**config.mk**
```make
export PLATFORM = asap7
export DESIGN_NAME = fetch_stage
export DESIGN_NICKNAME = d
export VERILOG_FILES = /design/src/rtl/legv8_pkg.sv /design/src/rtl/fetch_stage_pc_register.sv /design/src/rtl/fetch_stage.sv
export SDC_FILE = /design/constraint.sdc
export NUM_CORES = 1
export LEC_CHECK = 0
export BUFFER_PORTS_ARGS = -buffer_cell BUFx2_ASAP7_75t_R
export CAP_MARGIN = 15
export CORE_MARGIN = 1
export CORE_UTILIZATION = 58
export CORNER = WC
export DETAILED_ROUTE_END_ITERATION = 7
export GPL_ROUTABILITY_DRIVEN = 0
export GPL_TIMING_DRIVEN = 0
export PLACE_DENSITY_LB_ADDON = 0.25
export SLEW_MARGIN = 20
export SYNTH_ARGS = -nofsm -noshare
export SYNTH_HDL_FRONTEND = slang
export SYNTH_SLANG_ARGS = --single-unit
```
**constraint.sdc**
```tcl
# times in ps, capacitances in fF
create_clock -name clk -period 630 [get_ports clk]
set_input_delay 94.5 -clock clk [delete_from_list [all_inputs] [get_ports clk]]
set_output_delay 94.5 -clock clk [all_outputs]
set_load 1 [all_outputs]
```
**src/rtl/legv8_pkg.sv**
```systemverilog
// Shared LEGv8 constants and the fetch-stage state encoding.
package legv8_pkg;

    localparam int INSTR_W  = 32;
    localparam int OPCODE_W = 11;

    localparam logic [INSTR_W-1:0] HALT_WORD = 32'h0;

    typedef enum logic [1:0] {
        FS_BOOT,
        FS_RUN,
        FS_HALT
    } fetch_state_t;

endpackage

```
**src/rtl/fetch_stage_pc_register.sv**
```systemverilog
// N-bit program-counter register with load enable and a configurable reset value.
module pc_register #(
    parameter int          N         = 64,
    parameter logic [N-1:0] RESET_VAL = '0
) (
    input  logic         clk,
    input  logic         reset_n,
    input  logic         en,
    input  logic [N-1:0] d,
    output logic [N-1:0] q
);

    always_ff @(posedge clk or negedge reset_n) begin
        if (!reset_n) begin
            q <= RESET_VAL;
        end else if (en) begin
            q <= d;
        end
    end

endmodule

```
**src/rtl/fetch_stage.sv**
```systemverilog
// LEGv8 instruction fetch with IF/ID register: stall, branch redirect and, with
// FETCH_HALT_EN defined, a halt on the all-zero instruction word.
module fetch_stage
    import legv8_pkg::*;
#(
    parameter int          N        = 64,
    parameter int          IMEM_AW  = 6,
    parameter logic [N-1:0] RESET_PC = '0
) (
    input  logic               clk,
    input  logic               reset_n,
    input  logic               stall_i,
    input  logic               branch_taken_i,
    input  logic [N-1:0]       branch_target_i,
    output logic [IMEM_AW-1:0] imem_addr_o,
    input  logic [INSTR_W-1:0] imem_rdata_i,
    output logic [INSTR_W-1:0] instr_o,
    output logic [N-1:0]       pc_o,
    output logic               valid_o,
    output logic               halted_o
);

    fetch_state_t state_q, state_d;

    logic [N-1:0]       pc_q, pc_d;
    logic               pc_en;
    logic [N-1:0]       req_pc_q, req_pc_d;
    logic               req_valid_q, req_valid_d;
    logic [INSTR_W-1:0] instr_d;
    logic [N-1:0]       pc_out_d;
    logic               valid_d;
    logic [N-1:0]       target_aligned;
    logic               halt_hit;

    pc_register #(
        .N         (N),
        .RESET_VAL (RESET_PC)
    ) u_pc (
        .clk     (clk),
        .reset_n (reset_n),
        .en      (pc_en),
        .d       (pc_d),
        .q       (pc_q)
    );

    // Low two bits of a byte target are dropped: instructions are word aligned.
    assign target_aligned = branch_target_i & ~{{(N-2){1'b0}}, 2'b11};

    // A stall re-reads the outstanding request so the returned word stays valid.
    assign imem_addr_o = stall_i ? req_pc_q[IMEM_AW+1:2] : pc_q[IMEM_AW+1:2];

`ifdef FETCH_HALT_EN
    assign halt_hit = req_valid_q && (imem_rdata_i == HALT_WORD);
    assign halted_o = (state_q == FS_HALT);
`else
    assign halt_hit = 1'b0;
    assign halted_o = 1'b0;
`endif

    always_comb begin
        state_d     = state_q;
        pc_en       = 1'b0;
        pc_d        = pc_q;
        req_pc_d    = req_pc_q;
        req_valid_d = req_valid_q;
        instr_d     = instr_o;
        pc_out_d    = pc_o;
        valid_d     = valid_o;

        case (state_q)
            FS_BOOT: begin
                pc_en       = 1'b1;
                pc_d        = pc_q + N'(4);
                req_pc_d    = pc_q;
                req_valid_d = 1'b1;
                state_d     = FS_RUN;
            end
            FS_RUN: begin
                if (branch_taken_i) begin
                    pc_en       = 1'b1;
                    pc_d        = target_aligned;
                    req_valid_d = 1'b0;
                    valid_d     = 1'b0;
                end else if (!stall_i) begin
                    instr_d  = imem_rdata_i;
                    pc_out_d = req_pc_q;
                    if (halt_hit) begin
                        // Halt word is captured but never presented as valid; fetch freezes.
                        valid_d = 1'b0;
                        state_d = FS_HALT;
                    end else begin
                        valid_d     = req_valid_q;
                        pc_en       = 1'b1;
                        pc_d        = pc_q + N'(4);
                        req_pc_d    = pc_q;
                        req_valid_d = 1'b1;
                    end
                end
            end
            FS_HALT: begin
                valid_d = 1'b0;
            end
            default: begin
                state_d = FS_BOOT;
            end
        endcase
    end

    always_ff @(posedge clk or negedge reset_n) begin
        if (!reset_n) begin
            state_q     <= FS_BOOT;
            req_pc_q    <= '0;
            req_valid_q <= 1'b0;
            instr_o     <= '0;
            pc_o        <= '0;
            valid_o     <= 1'b0;
        end else begin
            state_q     <= state_d;
            req_pc_q    <= req_pc_d;
            req_valid_q <= req_valid_d;
            instr_o     <= instr_d;
            pc_o        <= pc_out_d;
            valid_o     <= valid_d;
        end
    end

endmodule
```
==> summary.md, run 1 <==
| Metric | Value |
|---|---|
| Fin. Hold Viols | 0 |
| Relative slew slack | 57.3% |
| DRT iter0 DRCs | 339 |
| Critical path arrival | 737 ps |
| Reg2Reg Setup Slack | 3 ps |
| Register area share after synthesis | 48.8% |
| Maximum vdd drop | 2.44 mV |
| Crit path required time | 740 ps |
| Reg clk slew, reported paths | 24 ps |
| Vias per cell | 7.37 |
| Worst Hold Class | input port to register |
| Residual DRC | 0 |
| Starting Density | 58.8% |
| Worst-Margin Slew | 137 ps |
| Clock Skew | 12.0 ps |
| Largest net degree at the start of global routing | 58 |
| Pwr/cell area | 4450 mW/mm^2 |
| DIE HEIGHT | 19.2 um |
| Number of fill cells | 1470 |
| Final Cycle Share | 99.5% |
| Ys Warns | 1 |
| Netlist cell types | 32 |
| Top FF cell, synth | DFFASRHQNx1 |
| Inserted Diodes | 0 |
| Launch point of the worst path | u_pc.q[3] |
| FF-to-FF Start | u_pc.q[3] |
| Tmin final | 627 ps |
| Share of post-route cells with drive strength above 1 | 37.5% |
| Multi-input logic area | 74.5 sq um |
| Run status | complete, no violations |
| Cell Rows | 63 |
| Grt total ovfl | 0 |
| First-pass GRT wire length | 6.60 mm |
| Simple-gate portion of the synthesized area | 19.1% |
| Total power | 951 uW |
| Max-Cap Viols | 0 |
| Die Area | 369 sq um |
| Synth cell count leaders | DFFASRHQNx1 (221), INVx1 (156), NAND2x1 (137) |
| Critical Path End | u_pc.q[35] |
| Top cell type's share of synthesized area | 48.8% |
| Clk Latency, worst-skew pair | 147 ps |
| Total number of vias | 13900 |
| Crit. End Element | register |
| FMAX | 1.60 GHz |
| Buffers added on ports | 198 |
| Mapped cell area | 172 sq um |
| Core area | 292 sq um |
| Post-synthesis register bit count | 221 |
| Adder-cell share of the synthesized area | 0% |
| Most numerous cell in the Yosys netlist | DFFASRHQNx1 |
| RSZ-0062 raised after global routing | false |
| CTS tree | done |
| Startpoint types | register |
| Mapped Cells | 1205 |
| CTS max path bufs | 3 |
| R2R depth | 10 |
| Post-synth top area cell | DFFASRHQNx1 |
| Worst-path fanout max | 10 |
| Total GRT Usage | 14.2% |
| Die width | 19.2 um |
| H-tree depth | 1 |
| Compound-cell area share of the yosys netlist | 22.3% |
| Post-synth ARST share | 100% |
| Setup Viol. Count Final | 0 |
| Antenna Nets Post-Route | 0 |
| Final nets | 1836 |
| Vias in the first global route | 12300 |
| CTS Buf Count | 27 |
| Syn Area/Cell | 0.142 sq um |
| Ports | 204 |
| Dpl hpwl | 3.23 mm |
| Slew Limit Fails | 0 |
| Register Area | 83.8 sq um |
| R2R Path End | u_pc.q[35] |
| DRT Pass-1 Iters | 4 |
| XOR/XNOR Fraction of Synth Area | 1.96% |
| Synth top area cells | DFFASRHQNx1 (49%), OA21x2 (7.9%), NAND2x1 (7.0%) |
| Area Growth Syn to Fin | 24.6% |
| Kind of critical path | register to register |
| Combinational family with the most area after synthesis | compound AO/OA/AOI/OAI gates |
| Setup TNS Final | 0 ps |
| Pleak | 1.94 uW |
| Drt total wl | 4.46 mm |
| WL per Instance | 2.37 um |
| CTS Sinks | 221 |
| CTS Root Cell | BUFx4 |
## cell usage in the layout (no fill, tap or decap), types with 12 or more instances in the layout
master	Yosys	routed
BUFx2	78	362
TIEHIx1	1	222
DFFASRHQNx1	221	221
INVx1	156	156
NAND2x1	137	137
OA21x2	133	133
AO21x1	115	115
AND2x2	64	64
OR3x1	49	49
AO22x1	38	38
OR4x1	37	37
BUFx8	0	33
AOI21x1	24	24
XNOR2x2	20	20
NOR2x1	17	17
OR2x2	16	16
OR5x1	16	16
AND3x1	13	13
OAI21x1	12	12
## stage by stage
stage	cell area (sq um)	instances	hold slack [ps]	worst slack [ps]	util [%]
after floorplan	181	1428	66.3	65.3	-
after global placement	199	1752	81.0	-159	68.3
after detailed placement	201	1756	83.6	19.3	68.9
after CTS	211	1844	0.763	8.79	72.3
after global routing	214	1881	0.0542	0.224	73.2
final	214	1881	6.04	3.07	73.2
## cell families (layout without fill, tap and decap cells)
family / count (synthesis) / count (layout)
buf+inv: 240 / 567
simple gates: 359 / 359
other cells: 2 / 225
xor+xnor: 21 / 21
compound gates: 362 / 362
flops: 221 / 221
## repair_timing
action                                  in CTS  in global routing
endpoints found under the setup margin       0                  3
hold buffers                                40                 34
setup buffers                                0                  3
hold endpoints to repair                    75                 48
## layer usage
metal | GRT usage (%) | share of wire (%) | up-vias | routed length, um
M7 | 0 | 0 | - | 0
M6 | 0 | 0.090 | 0 | 4
M5 | 2.91 | 3.5 | 4 | 157
M4 | 4.67 | 17 | 197 | 762
M3 | 29.7 | 49 | 1352 | 2190
M2 | 32.5 | 30 | 7438 | 1350
M1 | - | - | 4880 | -
## power by group
| part | internal (uW) | total (uW) | switching, uW |
|---|---|---|---|
| logic | 141 | 270 | 128 |
| registers | 364 | 409 | 44.0 |
| clock network | 159 | 272 | 113 |
| total | 665 | 951 | 285 |
## registers in the layout, summed over array words and instances (netlist names)
signal       count
pc_o            62
req_pc_q        62
u_pc.q          62
instr_o         32
req_valid_q      1
state_q          1
valid_o          1
## worst min-delay path by stage
| stage | cells after the start | slack (ps) | endpoint | start |
|---|---|---|---|---|
| 6_report | 4 | 6 | u_pc.q[57] | branch_target_i[57] |
| 3_3_place_gp | 1 | 81 | valid_o | req_valid_q |
| 4_1_cts | 3 | 0.8 | pc_o[42] | reset_n |
| 2_1_floorplan | 0 | 66 | instr_o[0] | reset_n |
| 3_5_place_dp | 1 | 84 | valid_o | req_valid_q |
| 5_1_grt | 3 | 0.05 | u_pc.q[19] | branch_target_i[19] |
## area by class of cell
type                       count  share of cell area (%)
buffer                        84                    2.99
clock buffer                  47                    3.23
clock inverter                 1                  0.0341
inverter                     156                    3.19
multi-input combinational    742                    34.9
sequential                   221                    39.2
tap                          126                    1.72
tie                          225                    4.60
timing repair buffer         279                    10.2
## critical path: stages (launching register included)
cell and delay [ps]:
DFFASRHQNx1 93, BUFx6f 39, OR5x1 71, BUFx6f 37, OR3x1 53, BUFx6f 38, OR3x1 74, BUFx3 63
OR3x1 58, OAI21x1 21, AO22x2 38
Note: power is estimated with default switching activity, not from simulation.
==> run 2, diff against run 1 <==
Settings changed: SETUP_SLACK_MARGIN from default to 50.0.
==> run 2 against run 1 <==
Final area is 0.48% higher. Worst setup slack better by 34 ps. Die area stayed put. Clock-buffer cell count stayed put. Final cell count is 0.58% higher. Via count is 0.35% higher. Clock power hardly changed. First-iteration DRC count is 11% lower. Non-clock buffer count is 11 higher. Sequential power hardly changed. Global-route usage hardly changed. Maximum frequency is 5.7% higher. Largest power group unchanged. Highest routed layer unchanged.
==> summary.md, run 2 (synthesis results as in run 1) <==
| Metric | Value |
|---|---|
| Run status | complete, no violations |
| First-pass GRT wire length | 6.62 mm (+0.24%) |
| Vias in the first global route | 12300 (-0.049%) |
| Fin. Hold Viols | 0 (unchanged) |
| FMAX | 1.69 GHz (+5.7%) |
| WL per Instance | 2.37 um (about the same) |
| CTS tree | done |
| Largest net degree at the start of global routing | 58 (unchanged) |
| Antenna Nets Post-Route | 0 (unchanged) |
| Starting Density | 58.8% (unchanged) |
| Tmin final | 593 ps (-33.9 ps) |
| Worst setup margin | 37.0 ps (+33.9 ps) |
| Sequential power share | 42.9% (about the same) |
| Share of post-route cells with drive strength above 1 | 38.0% (+0.50 points) |
| Maximum vdd drop | 2.45 mV (+0.13%) |
| Cell Rows | 63 (unchanged) |
| Worst-Margin Slew | 139 ps (+2.57 ps) |
| Final nets | 1847 (+0.60%) |
| Dpl hpwl | 3.23 mm (unchanged) |
| Area Growth Syn to Fin | 25.2% |
| Relative slew slack | 56.5% (-0.80 points) |
| Total GRT Usage | 14.3% (+0.043 points) |
| Pleak | 1.96 uW (+1.2%) |
| Worst Hold Class | input port to register |
| Residual DRC | 0 (unchanged) |
| Ports | 204 (unchanged) |
| Reg clk slew, reported paths | 26 ps (about the same) |
| Post-DP Area | 201 sq um (unchanged) |
| DRT Pass-1 Iters | 6 (+2) |
| Crit. End Element | register |
| CTS max path bufs | 3 (unchanged) |
| Die Area | 369 sq um (unchanged) |
| Startpoint types | register |
| Worst-path fanout max | 9 (-1) |
| Grt total ovfl | 0 (unchanged) |
| CTS Sinks | 221 (unchanged) |
| Clk Latency, worst-skew pair | 150 ps (+3 ps) |
| Slew Limit Fails | 0 (unchanged) |
| Largest registers | pc_o (62), req_pc_q (62), u_pc.q (62) |
| Core area | 292 sq um (unchanged) |
| Comb pwr share | 28.5% (about the same) |
| Inserted Diodes | 0 (unchanged) |
| Pre-CTS setup slack | 19.3 ps (unchanged) |
| Total power | 952 uW (+0.13%) |
| NetSw | 285 uW (+0.17%) |
| Total number of vias | 13900 (+0.35%) |
| Final Util | 73.6% (+0.35 points) |
| Leading cell type in the layout, fill and taps excluded | BUFx2 |
| Die width | 19.2 um (unchanged) |
| Critical path arrival | 725 ps (-13 ps) |
| Crit path required time | 762 ps (+21 ps) |
| H-tree depth | 1 (unchanged) |
| RSZ-0062 raised after global routing | true |
| DIE HEIGHT | 19.2 um (unchanged) |
| Kind of critical path | register to register |
| CTS Root Cell | BUFx4 |
| Pwr/cell area | 4430 mW/mm^2 (-0.35%) |
| Final Cycle Share | 94.1% (-5.4 points) |
| Max-Cap Viols | 0 (unchanged) |
| DRT iter0 DRCs | 303 (-11%) |
| Drt total wl | 4.49 mm (+0.65%) |
| Clock power share | 28.6% (about the same) |
| Clock Skew | 14.7 ps (+2.73 ps) |
| Vias per cell | 7.36 (-0.24%) |
| Internal power | 665 uW (+0.11%) |
| Sw Share | 29.9% (about the same) |
| Number of fill cells | 1460 (-0.68%) |
| Cell area after layout | 215 sq um (+0.48%) |
| Setup Viol. Count Final | 0 (unchanged) |
| Most frequent cells in the layout | BUFx2 (372), TIEHIx1 (222), DFFASRHQNx1 (221) |
| Buffers added on ports | 198 (unchanged) |
| CTS Buf Count | 27 (unchanged) |
run 2: cell count changes in the layout (fill, tap and decap cells not counted), sizes merged:
cell / previous run / this run
BUF: 410 / 421
run 2: per-layer routing:
layer | vias up | track usage, % | routed length, um
M7 | - | 0 | 0
M6 | 0 | 0 | 1
M5 | 2 | 2.93 | 150
M4 | 179 | 4.64 | 774
M3 | 1406 | 29.8 | 2210
M2 | 7430 | 32.6 | 1360
M1 | 4902 | - | -
run 2: worst paths after layout:
| kind | start | endpoint | slack, ps | depth (start not counted) |
|---|---|---|---|---|
| max in group asynchronous | reset_n | instr_o[20] | 486 | 5 |
| worst max register to register | u_pc.q[3] | u_pc.q[40] | 37 | 10 |
| worst min register to register | req_valid_q | valid_o | 79 | 1 |
| min in group asynchronous | reset_n | req_valid_q | 25 | 4 |
| worst max-delay path | u_pc.q[3] | u_pc.q[40] | 37 | 10 |
| worst min-delay path | branch_target_i[19] | u_pc.q[19] | 5 | 3 |
run 2: power groups by stage:
| stage | clock (uW) | combinational, uW | sequential (uW) |
|---|---|---|---|
| 6_report | 272 | 272 | 408 |
| 5_1_grt | 285 | 284 | 411 |
| 4_1_cts | 273 | 266 | 408 |
| 3_5_place_dp | 0 | 259 | 414 |
| 3_3_place_gp | 0 | 253 | 416 |
| 2_1_floorplan | 0 | 186 | 407 |
run 2: final cells by class:
class	instances	area, sq um	area share, %
Sequential cell	221	83.8	39.0
Multi-Input combinational cell	742	74.6	34.7
Timing Repair Buffer	290	22.7	10.5
Tie cell	225	9.84	4.58
Clock buffer	47	6.91	3.22
Inverter	156	6.82	3.18
Buffer	84	6.56	3.05
Tap cell	126	3.67	1.71
Clock inverter	1	0.0729	0.0339
run 2: worst max-delay path, stage by stage, from the launching register on:
cell and delay, ps:
DFFASRHQNx1 93, BUFx6f 34, OR5x1 70, BUFx6f 32
OR3x1 52, BUFx6f 38, OR3x2 72, BUFx3 41
OR5x1 72, OA21x2 30, OA22x2 39
run 2: stage by stage:
step,hold WS (ps),cells,TNS [ps]
finish,5.31,1892,0
global route,0.0542,1892,0
CTS,0.763,1850,0
detailed placement,83.6,1756,0
global placement,81.0,1752,-32739
floorplan,66.3,1428,0
run 2: what timing repair did:
action | in CTS | in global routing
setup endpoints to repair | 28 | 13
hold buffers | 40 | 34
hold endpoints to repair | 75 | 48
pin swaps | 1 | 2
gates cloned | 0 | 1
setup buffers | 6 | 7
